<file path="config.mk">
export PLATFORM = asap7
export DESIGN_NAME = pc_fetch_seq_flat
export DESIGN_NICKNAME = d
export VERILOG_FILES = /design/src/rtl/pc_fetch_if.sv /design/src/rtl/pc_fetch_seq.sv /design/src/flat_wrapper.sv
export SDC_FILE = /design/constraint.sdc
export NUM_CORES = 1
export LEC_CHECK = 0
export BUFFER_PORTS_ARGS = -buffer_cell BUFx2_ASAP7_75t_R
export CAP_MARGIN = 10
export CORE_MARGIN = 1.2
export CORE_UTILIZATION = 35
export CORNER = BC
export DETAILED_ROUTE_END_ITERATION = 7
export PLACE_DENSITY = 0.64
export SYNTH_ARGS = -nofsm -noshare
export SYNTH_HDL_FRONTEND = slang
export SYNTH_SLANG_ARGS = --single-unit
</file>
<file path="constraint.sdc">
# times in ps, capacitances in fF
create_clock -name iwClk -period 170 [get_ports iwClk]
set_input_delay 0 -clock iwClk [delete_from_list [all_inputs] [get_ports iwClk]]
set_output_delay 0 -clock iwClk [all_outputs]
set_load 5 [all_outputs]
</file>
<file path="src/rtl/pc_fetch_if.sv">
// Instruction-memory fetch port between the fetch sequencer (master) and the memory (slave).
interface pc_fetch_if;
    logic        owImemReq;
    logic [31:0] owImemAddr;
    logic        iwImemAck;
    logic [31:0] iwImemData;

    modport master (output owImemReq, output owImemAddr, input iwImemAck, input iwImemData);
    modport slave  (input owImemReq, input owImemAddr, output iwImemAck, output iwImemData);
endinterface

</file>
<file path="src/rtl/pc_fetch_seq.sv">
// Fetch sequencer: ADV -> REQ -> VALID loop with trap/branch redirect and ack timeout.
// Optional PC_FETCH_ALIGN_CHECK_EN turns misaligned redirect targets into traps and adds owMisalign.
module pc_fetch_seq #(
    parameter logic [31:0] pTrapVector = 32'h0000_0004,
    parameter int unsigned pAckTimeout = 8
) (
    input  logic        iwClk,
    input  logic        iwRst,
    input  logic [31:0] iwPc,
    output logic        owPcUpdate,
    output logic [31:0] owNextPc,
    pc_fetch_if.master  imem,
    output logic        owInstrValid,
    output logic [31:0] orInstr,
    input  logic        iwDecodeReady,
    input  logic        iwBranchTaken,
    input  logic [31:0] iwBranchTarget,
    input  logic        iwTrap,
    output logic [31:0] orEpc,
`ifdef PC_FETCH_ALIGN_CHECK_EN
    output logic        owMisalign,
`endif
    output logic        orFetchFault
);

    localparam int unsigned CntW = (pAckTimeout > 1) ? $clog2(pAckTimeout) + 1 : 1;
    localparam logic [CntW-1:0] LastCnt = CntW'((pAckTimeout == 0) ? 0 : pAckTimeout - 1);

    typedef enum logic [1:0] {S_START, S_ADV, S_REQ, S_VALID} state_t;

    state_t            state_q, state_d;
    logic [CntW-1:0]   cnt_q, cnt_d;
    logic              pend_q, pend_d;
    logic              pend_trap_q, pend_trap_d;
    logic [31:0]       pend_tgt_q, pend_tgt_d;
    logic [31:0]       instr_q, instr_d;
    logic [31:0]       epc_q, epc_d;
    logic              fault_q, fault_d;
    logic              upd_q, req_q, vld_q;
    logic              miss_d;

    logic              arrive, arr_is_trap, take_arrival, redir_now, timeout;
    logic [31:0]       raw_tgt, arr_tgt, merged_tgt;
    logic              merged_trap;

    assign raw_tgt = iwTrap ? pTrapVector : iwBranchTarget;
    assign arrive  = (iwTrap | iwBranchTaken) && (state_q != S_START);

`ifdef PC_FETCH_ALIGN_CHECK_EN
    logic misalign;
    logic misalign_q;
    assign misalign    = arrive && (raw_tgt[1:0] != 2'b00);
    assign arr_tgt     = misalign ? pTrapVector : raw_tgt;
    assign arr_is_trap = iwTrap | misalign;
    assign owMisalign  = misalign_q;
`else
    assign arr_tgt     = raw_tgt;
    assign arr_is_trap = iwTrap;
`endif

    // A pending trap is only displaced by another trap; branches always replace branches.
    assign take_arrival = arrive && !(pend_q && pend_trap_q && !arr_is_trap);
    assign merged_tgt   = take_arrival ? arr_tgt : pend_tgt_q;
    assign merged_trap  = take_arrival ? arr_is_trap : pend_trap_q;
    assign redir_now    = pend_q | arrive;
    assign timeout      = (pAckTimeout != 0) && !imem.iwImemAck && (cnt_q == LastCnt);

    assign owNextPc        = redir_now ? merged_tgt : iwPc + 32'd4;
    assign owPcUpdate      = upd_q;
    assign owInstrValid    = vld_q;
    assign orInstr         = instr_q;
    assign orEpc           = epc_q;
    assign orFetchFault    = fault_q;
    assign imem.owImemReq  = req_q;
    assign imem.owImemAddr = iwPc;

    always_comb begin
        state_d     = state_q;
        cnt_d       = cnt_q;
        pend_d      = pend_q;
        pend_trap_d = pend_trap_q;
        pend_tgt_d  = pend_tgt_q;
        instr_d     = instr_q;
        epc_d       = epc_q;
        fault_d     = fault_q;
        miss_d      = 1'b0;

        if (arrive) begin
            pend_d      = 1'b1;
            pend_tgt_d  = merged_tgt;
            pend_trap_d = merged_trap;
            if (arr_is_trap) epc_d = iwPc;
`ifdef PC_FETCH_ALIGN_CHECK_EN
            miss_d      = misalign;
`endif
        end

        case (state_q)
            S_START: state_d = S_ADV;
            S_ADV: begin
                pend_d      = 1'b0;
                pend_trap_d = 1'b0;
                cnt_d       = '0;
                state_d     = S_REQ;
            end
            S_REQ: begin
                cnt_d = cnt_q + CntW'(1);
                if (imem.iwImemAck) begin
                    // Wrong-path data is dropped; the redirect is consumed in ADV.
                    if (redir_now) begin
                        state_d = S_ADV;
                    end else begin
                        instr_d = imem.iwImemData;
                        state_d = S_VALID;
                    end
                end else if (timeout) begin
                    fault_d     = 1'b1;
                    pend_d      = 1'b1;
                    pend_trap_d = 1'b1;
                    pend_tgt_d  = pTrapVector;
                    epc_d       = iwPc;
                    state_d     = S_ADV;
                end
            end
            S_VALID: begin
                if (redir_now || iwDecodeReady) state_d = S_ADV;
            end
            default: state_d = S_START;
        endcase
    end

    always_ff @(posedge iwClk or posedge iwRst) begin
        if (iwRst) begin
            state_q     <= S_START;
            cnt_q       <= '0;
            pend_q      <= 1'b0;
            pend_trap_q <= 1'b0;
            pend_tgt_q  <= '0;
            instr_q     <= '0;
            epc_q       <= '0;
            fault_q     <= 1'b0;
            upd_q       <= 1'b0;
            req_q       <= 1'b0;
            vld_q       <= 1'b0;
`ifdef PC_FETCH_ALIGN_CHECK_EN
            misalign_q  <= 1'b0;
`endif
        end else begin
            state_q     <= state_d;
            cnt_q       <= cnt_d;
            pend_q      <= pend_d;
            pend_trap_q <= pend_trap_d;
            pend_tgt_q  <= pend_tgt_d;
            instr_q     <= instr_d;
            epc_q       <= epc_d;
            fault_q     <= fault_d;
            upd_q       <= (state_d == S_ADV);
            req_q       <= (state_d == S_REQ);
            vld_q       <= (state_d == S_VALID);
`ifdef PC_FETCH_ALIGN_CHECK_EN
            misalign_q  <= miss_d;
`endif
        end
    end

`ifndef PC_FETCH_ALIGN_CHECK_EN
    logic unused_miss;
    assign unused_miss = miss_d;
`endif

endmodule

</file>
<file path="src/flat_wrapper.sv">
// flat-port wrapper written by rule: the top's interface ports become plain ports
module pc_fetch_seq_flat 
#(
    parameter logic [31:0] pTrapVector = 32'h0000_0004,
    parameter int unsigned pAckTimeout = 8
)
  (iwClk, iwRst, iwPc, owPcUpdate, owNextPc, owInstrValid, orInstr, iwDecodeReady, iwBranchTaken, iwBranchTarget, iwTrap, orEpc, orFetchFault, imem_owImemReq, imem_owImemAddr, imem_iwImemAck, imem_iwImemData);
  pc_fetch_if imem_i ();
  input  logic iwClk;
  input  logic iwRst;
  input  logic [31:0] iwPc;
  output logic owPcUpdate;
  output logic [31:0] owNextPc;
  output logic owInstrValid;
  output logic [31:0] orInstr;
  input  logic iwDecodeReady;
  input  logic iwBranchTaken;
  input  logic [31:0] iwBranchTarget;
  input  logic iwTrap;
  output logic [31:0] orEpc;
  output logic orFetchFault;
  output wire logic [$bits(imem_i.owImemReq)-1:0] imem_owImemReq;
  output wire logic [$bits(imem_i.owImemAddr)-1:0] imem_owImemAddr;
  input wire logic [$bits(imem_i.iwImemAck)-1:0] imem_iwImemAck;
  input wire logic [$bits(imem_i.iwImemData)-1:0] imem_iwImemData;
  assign imem_owImemReq = imem_i.owImemReq;
  assign imem_owImemAddr = imem_i.owImemAddr;
  assign imem_i.iwImemAck = imem_iwImemAck;
  assign imem_i.iwImemData = imem_iwImemData;
  pc_fetch_seq #(.pTrapVector(pTrapVector), .pAckTimeout(pAckTimeout)) u_core (.iwClk(iwClk), .iwRst(iwRst), .iwPc(iwPc), .owPcUpdate(owPcUpdate), .owNextPc(owNextPc), .imem(imem_i), .owInstrValid(owInstrValid), .orInstr(orInstr), .iwDecodeReady(iwDecodeReady), .iwBranchTaken(iwBranchTaken), .iwBranchTarget(iwBranchTarget), .iwTrap(iwTrap), .orEpc(orEpc), .orFetchFault(orFetchFault));
endmodule
</file>
==> metrics.json, run 1 <==
{
  "worstSetupStartpointType": "flip-flop",
  "m3WireLength_um": 1630,
  "tritoncts": "done",
  "path_common_cell": "BUFx6f_ASAP7_75t_R",
  "yosysWarningCount": 1,
  "worstSetupStartpoint": "u_core.state_q[0]",
  "die-height_um": 19.0,
  "finish.net_count": 1489,
  "ir_worst_vdd_uv": 16800,
  "drtIter0Drc": 179,
  "finalSetupViolCount": 134,
  "worst_endpoint_required_time_ps": 170,
  "worstSkewPairLatency_ps": 52,
  "ios": 234,
  "hp-class": "input pin to flip-flop",
  "final_critical_path_setup_slack_ps": -71.5,
  "clk_root_buffer_cell": "BUFx4_ASAP7_75t_R",
  "path_class": "flip-flop to output pin",
  "postSynthCellCount": 706,
  "path_max_fanout": 18,
  "comb_power_share_pct": 64.4,
  "timing.rr.start": "u_core.state_q[1]",
  "p_seq_share_pct": 26.4,
  "timing_worst_slew_pin_value_ps": 80.8,
  "groute.usage.overall_pct": 10.4,
  "routed-via-count": 9949,
  "clk_transition_reported_paths_ps": 27,
  "syn2layout_area_growth_pct": 63.8,
  "cp_cell_sequence": "BUFx6f -> AND2x4 -> AOI21x1 -> BUFx6f -> OA21x2 -> AOI211x1 -> BUFx3",
  "synthArstFlopShare_pct": 100,
  "achievable-frequency_mhz": 4140,
  "final_antenna_net_count": 0,
  "grt_ovf": 0,
  "accumulated_negative_setup_slack_ps": -5046,
  "grt_start_max_net_pins": 28,
  "max-cap-violations": 0,
  "regArea_um2": 40.9,
  "power.share.clock_pct": 9.2,
  "power.leakage_nw": 92.0,
  "mean_syn_cell_area_um2": 0.136,
  "finalMaxSlewViolations": 0,
  "via_count_of_the_first_global_routing_pass": 9117,
  "worstRegToRegCells": 8,
  "grt_pass1_wl_um": 4780,
  "switching_share_pct": 43.2,
  "post-route-drc-count": 0,
  "drt-pass1-iter-count": 4,
  "hold_violations": 0,
  "rsz_0062_raised_after_global_routing": "yes",
  "violations": "setup timing",
  "cts.sink_count": 108,
  "cts_htree_levels": 3,
  "reg2reg_slack_ps": -37,
  "fp-row-count": 60,
  "m4WireLength_um": 323,
  "cts_buffer_depth": 2,
  "multi_input_comb_area_um2": 46.7,
  "timing.critical_path.slowest_stage_cell": "DFFASRHQNx1_ASAP7_75t_R",
  "seq_area_frac_synth_pct": 42.6,
  "power_mw": 6.19,
  "timing.final.crit_share_pct": 142,
  "period_minus_slack_ps": 241,
  "antenna-diode-count": 0,
  "placeableCoreArea_um2": 267,
  "finClkSkew_ps": 5.06,
  "route.detailed.vias_per_inst": 6.58,
  "cp_slowest_stage_delay_ps": 46,
  "initial_utilization_pct": 36.0,
  "status": "finished, violations left",
  "worst_setup_path_end_kind": "output pin",
  "i_o_buffers": 233,
  "drive_above_1_share_pct": 62.1,
  "yosys_register_bits": 108,
  "place.gp.congestion": 0.564,
  "cts_made_buffers": 9,
  "chipWidth_um": 19.0,
  "worst-endpoint-arrival_ps": 241,
  "fill_cells": 1292,
  "post-dp-hpwl_um": 2170,
  "power.switching_mw": 2.68,
  "synth.distinct_cells": 32,
  "route.layer.m2.wl_um": 1140,
  "internal_pwr_total_mw": 3.52,
  "die_footprint_um2": 360,
  "detail_route.wl_per_cell_um": 2.17,
  "timing.max_slew.rel_slack_pct": 74.7,
  "worstReg2RegEnd": "u_core.pend_trap_q",
  "synth_area_um2": 96.0,
  "endpoint": "owNextPc[18]",
  "maxUsedRoutingLayer": "M5",
  "main_synth_ff_type": "DFFASRHQNx1_ASAP7_75t_R",
  "finalWirelength_um": 3290,
  "power-per-cell-area_nw_per_um2": 39400
}
==> cells in the mapped netlist, drive strengths merged, types with 13 or more instances <==
master       n  area share, %
INV        111            5.1
DFFASRHQN  108             43
BUF         86            7.4
AOI21       20            2.4
AOI211      25            4.6
OR4         34            3.6
NAND2       36            3.3
NOR2        43            3.9
AND3        13            1.2
AND4        31            3.3
AO21        38            3.5
OA21        71            7.5
OA211       40            4.9
==> cell families (layout without fill, tap and decap cells) <==
family / Yosys count / count (layout) / synth area share [%]
AOI/OAI and AO/OA: 204 / 205 / 24.3
xor gates and xnor gates: 10 / 10 / 1.67
buffers and inverters: 197 / 774 / 12.5
DFF: 108 / 108 / 42.6
other: 1 / 108 / 0.0456
and+or+nand+nor: 186 / 187 / 18.8
==> critical path: cells and delay by family (launching register included) <==
family          cells  cell delay, ps
simple gates        1              19
buf+inv             3              59
flops               1              46
compound gates      3              58
==> cells in the final DEF (no fill, tap or decap), drive strengths merged <==
cell type / synthesis / routed
BUF: 86 / 657
INV: 111 / 116
DFFASRHQN: 108 / 108
TIEHI: 1 / 108
OA21: 71 / 72
NOR2: 43 / 43
OA211: 40 / 40
AO21: 38 / 38
NAND2: 36 / 36
OR4: 34 / 34
AND4: 31 / 31
AOI211: 25 / 25
AOI21: 20 / 20
AND3: 13 / 13
XNOR2: 10 / 10
AND2: 8 / 9
AND5: 8 / 8
OR2: 6 / 6
OAI21: 6 / 6
OR3: 4 / 4
NAND3: 2 / 2
AOI221: 2 / 2
OR5: 1 / 1
AO221: 1 / 1
OAI22: 1 / 1
CKINVDC: 0 / 1
==> registers in the layout, indices dropped and copies added (netlist names) <==
register and cells:
u_core.imem.owImemReq 1, u_core.pend_tgt_q 32, u_core.owPcUpdate 1, u_core.state_q 2
u_core.orEpc 32, u_core.pend_trap_q 1, u_core.pend_q 1, u_core.orFetchFault 1
u_core.orInstr 32, u_core.cnt_q 4, u_core.owInstrValid 1
==> worst min path at each step <==
stage,slack [ps],startpoint,cells after the start,endpoint
after CTS,-18,imem_iwImemData[9],4,u_core.orInstr[9]
after global routing,0.7,iwPc[29],5,u_core.orEpc[29]
after floorplan,2,iwPc[0],1,u_core.orEpc[0]
after detailed placement,16,imem_iwImemData[10],2,u_core.orInstr[10]
after global placement,16,imem_iwImemData[19],2,u_core.orInstr[19]
final,2,iwPc[8],5,u_core.orEpc[8]
==> cell type report <==
class,instances,area share (%)
timing repair buffer,647,34.6
multi-input combinational,402,29.7
sequential,108,26.0
inverter,111,3.16
tie,108,3.00
tap,120,2.23
clock buffer,10,0.733
clock inverter,6,0.538
==> routing by layer <==
| metal | vias to the layer above | global-route usage (%) |
|---|---|---|
| M1 | 3632 | - |
| M2 | 5375 | 22.7 |
| M3 | 749 | 21.3 |
| M4 | 193 | 2.60 |
| M5 | 0 | 4.13 |
| M6 | 0 | 0 |
| M7 | - | 0 |
==> power by group through the flow <==
stage	Clock (mW)	Sequential (mW)	Combinational, mW
6_report	0.568	1.64	3.99
5_1_grt	0.595	1.66	4.12
4_1_cts	0.571	1.63	3.79
3_5_place_dp	0	1.65	3.35
3_3_place_gp	0	1.65	3.34
2_1_floorplan	0	1.64	2.44
==> per-stage QoR <==
step	instance area, um2	hold slack [ps]	instances	util [%]	setup slack [ps]
final	157	2.36	1512	58.9	-71.5
after CTS	152	-18.3	1454	56.8	-72.8
after global placement	124	16.4	1156	46.3	-18.3
after floorplan	102	2.30	813	-	-5.48
after detailed placement	124	16.5	1156	46.3	-19.8
after global routing	157	0.658	1512	58.9	-79.6
==> repair_timing <==
item	in CTS	in global routing
hold endpoints to repair	123	37
setup endpoints to repair	133	137
gates cloned	18	2
gates resized for setup	117	38
hold buffers	243	51
pin swaps	44	25
setup buffers	22	9
Note: power is estimated with default switching activity, not from simulation.
==> run 2, diff against run 1 <==
--- a/config.mk
+++ b/config.mk
@@ -8,10 +8,10 @@
 export BUFFER_PORTS_ARGS = -buffer_cell BUFx2_ASAP7_75t_R
 export CAP_MARGIN = 10
 export CORE_MARGIN = 1.2
-export CORE_UTILIZATION = 35
+export CORE_UTILIZATION = 48
 export CORNER = BC
 export DETAILED_ROUTE_END_ITERATION = 7
-export PLACE_DENSITY = 0.64
+export PLACE_DENSITY = 0.82
 export SYNTH_ARGS = -nofsm -noshare
 export SYNTH_HDL_FRONTEND = slang
 export SYNTH_SLANG_ARGS = --single-unit
==> run 2 against run 1 <==
Against the previous run: the run still ends with setup timing unresolved; worst hold slack lost 0.054 ps; design area shrank 1.9%; via count grew 6.4%; non-clock buffer count fell by 10; first-iteration DRC count rose by 54%; global-route usage rose by 4.2 points; die area is 24% lower; sequential share of layout area grew 0.49 points; worst setup slack got worse by 0.82 ps; clock skew up 0.27 ps; sequential power is essentially flat; clock-buffer cell count unchanged; critical path type unchanged; critical endpoint is now owNextPc[17]; largest power group unchanged.
==> metrics.json, run 2 (same netlist as run 1, synthesis figures left out) <==
{
  "status": "finished, violations left",
  "violations": "setup timing",
  "drive_above_1_share": {"value": 62.5, "unit": "%", "change": "+0.45 points"},
  "worst_setup_path_end_kind": "output pin",
  "drtIter0Drc": {"value": 275, "change": "+54%"},
  "route.detailed.vias_per_inst": {"value": 7.14, "change": "+8.5%"},
  "timing.max_slew.rel_slack": {"value": 81.7, "unit": "%", "change": "+6.9 points"},
  "timing.critical_path.slowest_stage_cell": "DFFASRHQNx1_ASAP7_75t_R",
  "die-height": {"value": 16.5, "unit": "um", "change": "-13%"},
  "finalMaxSlewViolations": {"value": 0, "change": "unchanged"},
  "most-common-layout-cells": "496 x BUFx2_ASAP7_75t_R, 108 x DFFASRHQNx1_ASAP7_75t_R, 108 x TIEHIx1_ASAP7_75t_R",
  "mostFrequentLayoutCell": "BUFx2_ASAP7_75t_R",
  "cts_htree_levels": {"value": 3, "change": "unchanged"},
  "clk_root_buffer_cell": "BUFx4_ASAP7_75t_R",
  "clk_transition_reported_paths": {"value": 25, "unit": "ps", "change": "-2 ps"},
  "power-per-cell-area": {"value": 40000, "unit": "nW/um2", "change": "+1.7%"},
  "path_class": "flip-flop to output pin",
  "fin_cells": {"value": 1484, "change": "-1.9%"},
  "fp-row-count": {"value": 51, "change": "-15%"},
  "max-cap-violations": {"value": 0, "change": "unchanged"},
  "grt_start_max_net_pins": {"value": 30, "change": "+7.1%"},
  "tritoncts": "done",
  "cts_buffer_depth": {"value": 2, "change": "unchanged"},
  "hp-class": "input pin to flip-flop",
  "place.gp.congestion": {"value": 0.592, "change": "+5.0%"},
  "initial_utilization": {"value": 49.5, "unit": "%", "change": "+13 points"},
  "grt_ovf": {"value": 0, "change": "unchanged"},
  "path_max_fanout": {"value": 13, "change": "-5"},
  "power.leakage": {"value": 86.9, "unit": "nW", "change": "-5.5%"},
  "chipWidth": {"value": 16.5, "unit": "um", "change": "-13%"},
  "finClkSkew": {"value": 5.32, "unit": "ps", "change": "+0.267 ps"},
  "grt_pass1_wl": {"value": 5140, "unit": "um", "change": "+7.6%"},
  "finalSetupViolCount": {"value": 136, "change": "+1.5%"},
  "worst-endpoint-arrival": {"value": 242, "unit": "ps", "change": "about the same"},
  "achievable-frequency": {"value": 4130, "unit": "MHz", "change": "-0.34%"},
  "fin_area": {"value": 154, "unit": "um2", "change": "-1.9%"},
  "syn2layout_area_growth_pct": 60.8,
  "timing_worst_slew_pin_value": {"value": 58.6, "unit": "ps", "change": "-22.2 ps"},
  "cp_cell_sequence": "BUFx3 -> BUFx6f -> OAI21x1 -> BUFx6f -> OA211x2 -> AOI21x1 -> BUFx3",
  "worst_endpoint_required_time": {"value": 170, "unit": "ps", "change": "about the same"},
  "final_antenna_net_count": {"value": 0, "change": "unchanged"},
  "worstSkewPairLatency": {"value": 53, "unit": "ps", "change": "about the same"},
  "placeableCoreArea": {"value": 194, "unit": "um2", "change": "-27%"},
  "groute.usage.overall": {"value": 14.6, "unit": "%", "change": "+4.2 points"},
  "period_minus_slack": {"value": 242, "unit": "ps", "change": "+0.822 ps"},
  "i_o_buffers": {"value": 233, "change": "unchanged"},
  "routed-via-count": {"value": 10600, "change": "+6.4%"},
  "dp_cells": {"value": 1143, "change": "-1.1%"},
  "die_footprint": {"value": 274, "unit": "um2", "change": "-24%"},
  "cp_slowest_stage_delay": {"value": 49, "unit": "ps", "change": "+4 ps"},
  "cts_made_buffers": {"value": 9, "change": "unchanged"},
  "ir_worst_vdd": {"value": 11600, "unit": "uV", "change": "-31%"},
  "finalCoreUtilization": {"value": 79.5, "unit": "%", "change": "+21 points"},
  "rsz_0062_raised_after_global_routing": "yes",
  "antenna-diode-count": {"value": 0, "change": "unchanged"},
  "drt-pass1-iter-count": {"value": 6, "change": "+2"},
  "worstSetupStartpointType": "flip-flop",
  "post-dp-hpwl": {"value": 2050, "unit": "um", "change": "-5.4%"},
  "cts.sink_count": {"value": 108, "change": "unchanged"},
  "fill_cells": {"value": 700, "change": "-46%"},
  "finalWirelength": {"value": 3670, "unit": "um", "change": "+12%"},
  "final_critical_path_setup_slack": {"value": -72.3, "unit": "ps", "change": "-0.822 ps"},
  "finish.net_count": {"value": 1479, "change": "-0.67%"},
  "timing.final.crit_share": {"value": 143, "unit": "%", "change": "+0.48 points"},
  "detailed_place.area": {"value": 123, "unit": "um2", "change": "-0.35%"},
  "post-route-drc-count": {"value": 0, "change": "unchanged"},
  "ios": {"value": 234, "change": "unchanged"},
  "detail_route.wl_per_cell": {"value": 2.47, "unit": "um", "change": "+14%"},
  "hold_violations": {"value": 0, "change": "unchanged"},
  "via_count_of_the_first_global_routing_pass": {"value": 9539, "change": "+4.6%"}
}
## run 2: cell count changes in the layout (fill, tap and decap cells not counted), sizes merged
cell / previous run / this run
AND2: 9 / 8
BUF: 657 / 647
OA21: 72 / 71
INV: 116 / 115
OR5: 1 / 2
CKINVDC: 1 / 2
NOR2: 43 / 44
## run 2: cell type report
cell class | count | area [um2] | area share [%]
flip-flops and latches | 108 | 40.9 | 26.5
well taps | 102 | 2.97 | 1.93
clock inverters | 6 | 1.05 | 0.680
clock buffers | 10 | 0.991 | 0.642
inverters | 111 | 4.99 | 3.23
multi-input cells | 402 | 47.3 | 30.6
tie cells | 108 | 4.72 | 3.06
repair buffers | 637 | 51.4 | 33.3
## run 2: worst paths after layout
path | startpoint | to | slack (ps) | cells after the start
setup / recovery | u_core.pend_q | owNextPc[17] | -72 | 7
hold / removal | iwPc[21] | u_core.orEpc[21] | 2 | 5
setup reg to reg | u_core.pend_q | u_core.orInstr[10] | -36 | 7
hold reg to reg | u_core.cnt_q[3] | u_core.cnt_q[3] | 50 | 2
max in group asynchronous | iwRst | u_core.pend_tgt_q[11] | 134 | 6
min in group asynchronous | iwRst | u_core.orInstr[30] | 7 | 6
## run 2: timing repair
item	in CTS	in global routing
setup buffers	20	3
hold endpoints to repair	190	29
pin swaps	46	35
gates resized for setup	99	46
endpoints found under the setup margin	136	138
hold buffers	240	48
cloned	14	2
## run 2: routing by layer
layer	global-route usage [%]	wire (um)
M6	0	0
M5	6.44	242
M4	3.99	528
M2	29.8	1010
M7	0	0
M3	30.9	1890
## run 2: metrics by stage
step                hold slack, ps  setup WS [ps]  power [mW]  TNS, ps
floorplan                     2.30          -5.48        4.09     -239
global placement              15.9          -22.3        4.96    -1766
detailed placement            16.0          -23.7        4.99    -1890
CTS                          -17.1          -60.7        5.90    -3397
global route                 0.582          -74.9        6.31    -5047
finish                        2.30          -72.3        6.18    -4706
## run 2: worst max-delay path: cells and delay by family, from the launching register on
family / cells / cell delay [ps]
DFF: 1 / 49
buffers and inverters: 4 / 72
AOI/OAI and AO/OA: 3 / 61
## run 2: power by group
part	internal, mW	switching (mW)
logic	1.85	2.16
clock network	0.167	0.362
registers	1.41	0.244
==> run 3, diff against run 2 <==
--- a/config.mk
+++ b/config.mk
@@ -11,6 +11,7 @@
 export CORE_UTILIZATION = 48
 export CORNER = BC
 export DETAILED_ROUTE_END_ITERATION = 7
+export MAX_ROUTING_LAYER = M5
 export PLACE_DENSITY = 0.82
 export SYNTH_ARGS = -nofsm -noshare
 export SYNTH_HDL_FRONTEND = slang
==> run 3 against run 2 <==
Against the previous run: the run still ends with setup timing unresolved; clock-buffer cell count unchanged; routed wire length down 4.3%; flip-flop and latch count unchanged; clock power up 2%; critical endpoint is now owNextPc[16]; largest power group unchanged.
==> metrics.json, run 3 (same netlist as run 1, synthesis figures left out) <==
{
  "m3WireLength": {"value": 1800, "unit": "um", "change": "-5.0%"},
  "internal_pwr_total": {"value": 3.35, "unit": "mW", "change": "-1.9%"},
  "cp_slowest_stage_delay": {"value": 46, "unit": "ps", "change": "-4 ps"},
  "via_count_of_the_first_global_routing_pass": {"value": 9313, "change": "-2.4%"},
  "tritoncts": "done",
  "crit_family": "simple AND/OR/NAND/NOR gates",
  "buf_inv_on_cp": {"value": 3, "change": "-1"},
  "grt_start_max_net_pins": {"value": 70, "change": "+130%"},
  "final_critical_path_setup_slack": {"value": -69.3, "unit": "ps", "change": "+3.01 ps"},
  "finish.net_count": {"value": 1470, "change": "-0.61%"},
  "i_o_buffers": {"value": 233, "change": "unchanged"},
  "drive_above_1_share": {"value": 59.3, "unit": "%", "change": "-3.2 points"},
  "worst-endpoint-arrival": {"value": 239, "unit": "ps", "change": "-3 ps"},
  "mostFrequentLayoutCell": "BUFx2_ASAP7_75t_R",
  "power.share.clock": {"value": 8.9, "unit": "%", "change": "+0.3 points"},
  "path_max_fanout": {"value": 7, "change": "-6"},
  "power.leakage": {"value": 84.5, "unit": "nW", "change": "-2.8%"},
  "final_antenna_net_count": {"value": 0, "change": "unchanged"},
  "timing.final.crit_share": {"value": 141, "unit": "%", "change": "-1.8 points"},
  "grt_pass1_wl": {"value": 4960, "unit": "um", "change": "-3.6%"},
  "fp-row-count": {"value": 51, "change": "unchanged"},
  "finalMaxSlewViolations": {"value": 0, "change": "unchanged"},
  "clk_root_buffer_cell": "BUFx4_ASAP7_75t_R",
  "ios": {"value": 234, "change": "unchanged"},
  "worst_setup_path_end_kind": "output pin",
  "syn2layout_area_growth_pct": 57.1,
  "route.detailed.vias_per_inst": {"value": 7.13, "change": "about the same"},
  "finClkSkew": {"value": 5.37, "unit": "ps", "change": "+0.0503 ps"},
  "p_seq_share": {"value": 27.3, "unit": "%", "change": "+0.6 points"},
  "cts_made_buffers": {"value": 9, "change": "unchanged"},
  "most-common-layout-cells": "488 x BUFx2_ASAP7_75t_R, 108 x INVx1_ASAP7_75t_R, 108 x DFFASRHQNx1_ASAP7_75t_R, 108 x TIEHIx1_ASAP7_75t_R, 98 x BUFx3_ASAP7_75t_R",
  "detail_route.wl_per_cell": {"value": 2.38, "unit": "um", "change": "-3.7%"},
  "timing.max_slew.rel_slack": {"value": 67.2, "unit": "%", "change": "-15 points"},
  "worst_endpoint_required_time": {"value": 170, "unit": "ps", "change": "about the same"},
  "routed-via-count": {"value": 10500, "change": "-0.64%"},
  "clk_transition_reported_paths": {"value": 25, "unit": "ps", "change": "about the same"},
  "comb_power_share": {"value": 63.8, "unit": "%", "change": "-1.0 points"},
  "finalSetupViolCount": {"value": 136, "change": "unchanged"},
  "die_footprint": {"value": 274, "unit": "um2", "change": "unchanged"},
  "final.hold.worst_slack": {"value": 3.24, "unit": "ps", "change": "+0.934 ps"},
  "path_class": "flip-flop to output pin",
  "regArea": {"value": 40.9, "unit": "um2", "change": "unchanged"},
  "route.layer.m2.wl": {"value": 996, "unit": "um", "change": "-1.1%"},
  "worstSetupStartpointType": "flip-flop",
  "cts.sink_count": {"value": 108, "change": "unchanged"},
  "placeableCoreArea": {"value": 194, "unit": "um2", "change": "unchanged"},
  "cts_buffer_depth": {"value": 2, "change": "unchanged"},
  "path_common_cell": "BUFx3_ASAP7_75t_R",
  "fin_cells": {"value": 1475, "change": "-0.61%"},
  "post-dp-hpwl": {"value": 2020, "unit": "um", "change": "-1.3%"},
  "achievable-frequency": {"value": 4180, "unit": "MHz", "change": "+1.3%"},
  "antenna-diode-count": {"value": 0, "change": "unchanged"},
  "fill_cells": {"value": 782, "change": "+12%"},
  "hp-class": "input pin to flip-flop",
  "period_minus_slack": {"value": 239, "unit": "ps", "change": "-3.01 ps"},
  "drt-pass1-iter-count": {"value": 4, "change": "-2"},
  "drtIter0Drc": {"value": 188, "change": "-32%"},
  "die-height": {"value": 16.5, "unit": "um", "change": "unchanged"},
  "power-per-cell-area": {"value": 39900, "unit": "nW/um2", "change": "-0.37%"},
  "accumulated_negative_setup_slack": {"value": -4532, "unit": "ps", "change": "+173 ps"},
  "multi_input_comb_area": {"value": 44.9, "unit": "um2", "change": "-5.1%"},
  "grt_ovf": {"value": 0, "change": "unchanged"},
  "cp_cell_sequence": "BUFx6f -> BUFx3 -> AND2x2 -> OR4x1 -> OA211x2 -> AOI21x1 -> BUFx3",
  "rsz_0062_raised_after_global_routing": "yes",
  "timing.critical_path.slowest_stage_cell": "DFFASRHQNx1_ASAP7_75t_R",
  "groute.usage.overall": {"value": 18.2, "unit": "%", "change": "+3.6 points"},
  "status": "finished, violations left",
  "initial_utilization": {"value": 49.5, "unit": "%", "change": "unchanged"},
  "max-cap-violations": {"value": 0, "change": "unchanged"},
  "chipWidth": {"value": 16.5, "unit": "um", "change": "unchanged"},
  "power.switching": {"value": 2.66, "unit": "mW", "change": "-3.5%"},
  "dp_cells": {"value": 1131, "change": "-1.0%"},
  "violations": "setup timing",
  "timing_worst_slew_pin_value": {"value": 105, "unit": "ps", "change": "+46.4 ps"},
  "cts_htree_levels": {"value": 3, "change": "unchanged"},
  "switching_share": {"value": 44.3, "unit": "%", "change": "-0.42 points"},
  "hold_violations": {"value": 0, "change": "unchanged"},
  "finalWirelength": {"value": 3510, "unit": "um", "change": "-4.3%"},
  "ir_worst_vdd": {"value": 11700, "unit": "uV", "change": "+1.1%"},
  "place.gp.congestion": {"value": 0.646, "change": "+9.2%"},
  "post-route-drc-count": {"value": 0, "change": "unchanged"},
  "preCtsSetupSlack": {"value": -14.8, "unit": "ps", "change": "+8.87 ps"},
  "m4WireLength": {"value": 470, "unit": "um", "change": "-11%"},
  "worstSkewPairLatency": {"value": 52, "unit": "ps", "change": "about the same"}
}
==> run 3: layer usage <==
metal  share of wire (%)  vias up  GRT usage (%)
M7                     0        -              -
M6                     0        0              -
M5                   7.0        0           5.89
M4                    13      249           3.08
M3                    51     1235           30.2
M2                    28     5442           28.9
M1                     -     3596              -
==> run 3: worst reg2reg max path: stages, from the launching register on <==
cell and delay [ps]:
DFFASRHQNx1_ASAP7_75t_R 46, BUFx6f_ASAP7_75t_R 15, BUFx3_ASAP7_75t_R 17, INVx6_ASAP7_75t_R 8, OR5x2_ASAP7_75t_R 47, BUFx6f_ASAP7_75t_R 29
NAND2x1_ASAP7_75t_R 12, OA21x2_ASAP7_75t_R 17
==> run 3: metrics by stage <==
step           util [%]  power [mW]  area, um2
4_1_cts            75.6        5.86        147
3_5_place_dp       63.2        4.99        123
2_1_floorplan         -        4.09        102
6_report           77.7        6.02        151
3_3_place_gp       63.2        4.96        123
5_1_grt            77.7        6.15        151
==> run 3: cell type report <==
type / instances / share of cell area, %
repair buffers: 628 / 33.5
flip-flops and latches: 108 / 27.1
tie cells: 108 / 3.13
multi-input cells: 402 / 29.8
inverters: 111 / 3.29
clock inverters: 6 / 0.512
clock buffers: 10 / 0.725
well taps: 102 / 1.97
==> run 3: repair_timing <==
| item | in CTS | in global routing |
|---|---|---|
| resized for setup | 64 | 7 |
| setup buffers | 26 | 7 |
| pin swaps | 22 | 7 |
| hold buffers | 239 | 43 |
| setup endpoints to repair | 132 | 137 |
| endpoints found under the hold margin | 207 | 29 |
| cloned | 14 | 1 |
==> run 3: path summary, 6_finish.rpt <==
path	from	endpoint	slack, ps	cells after the start
min	iwPc[8]	u_core.orEpc[8]	3	5
min reg2reg	u_core.cnt_q[3]	u_core.cnt_q[3]	49	2
max in group asynchronous	iwRst	u_core.pend_tgt_q[30]	116	7
max	u_core.state_q[0]	owNextPc[16]	-69	7
min in group asynchronous	iwRst	u_core.orInstr[7]	14	7
max reg2reg	u_core.state_q[0]	u_core.orInstr[9]	-33	7
==> run 3: power groups by stage <==
stage	registers, mW	clock network (mW)	logic [mW]
floorplan	1.64	0	2.44
global placement	1.65	0	3.31
detailed placement	1.66	0	3.33
CTS	1.62	0.532	3.71
global route	1.66	0.558	3.94
finish	1.64	0.538	3.84
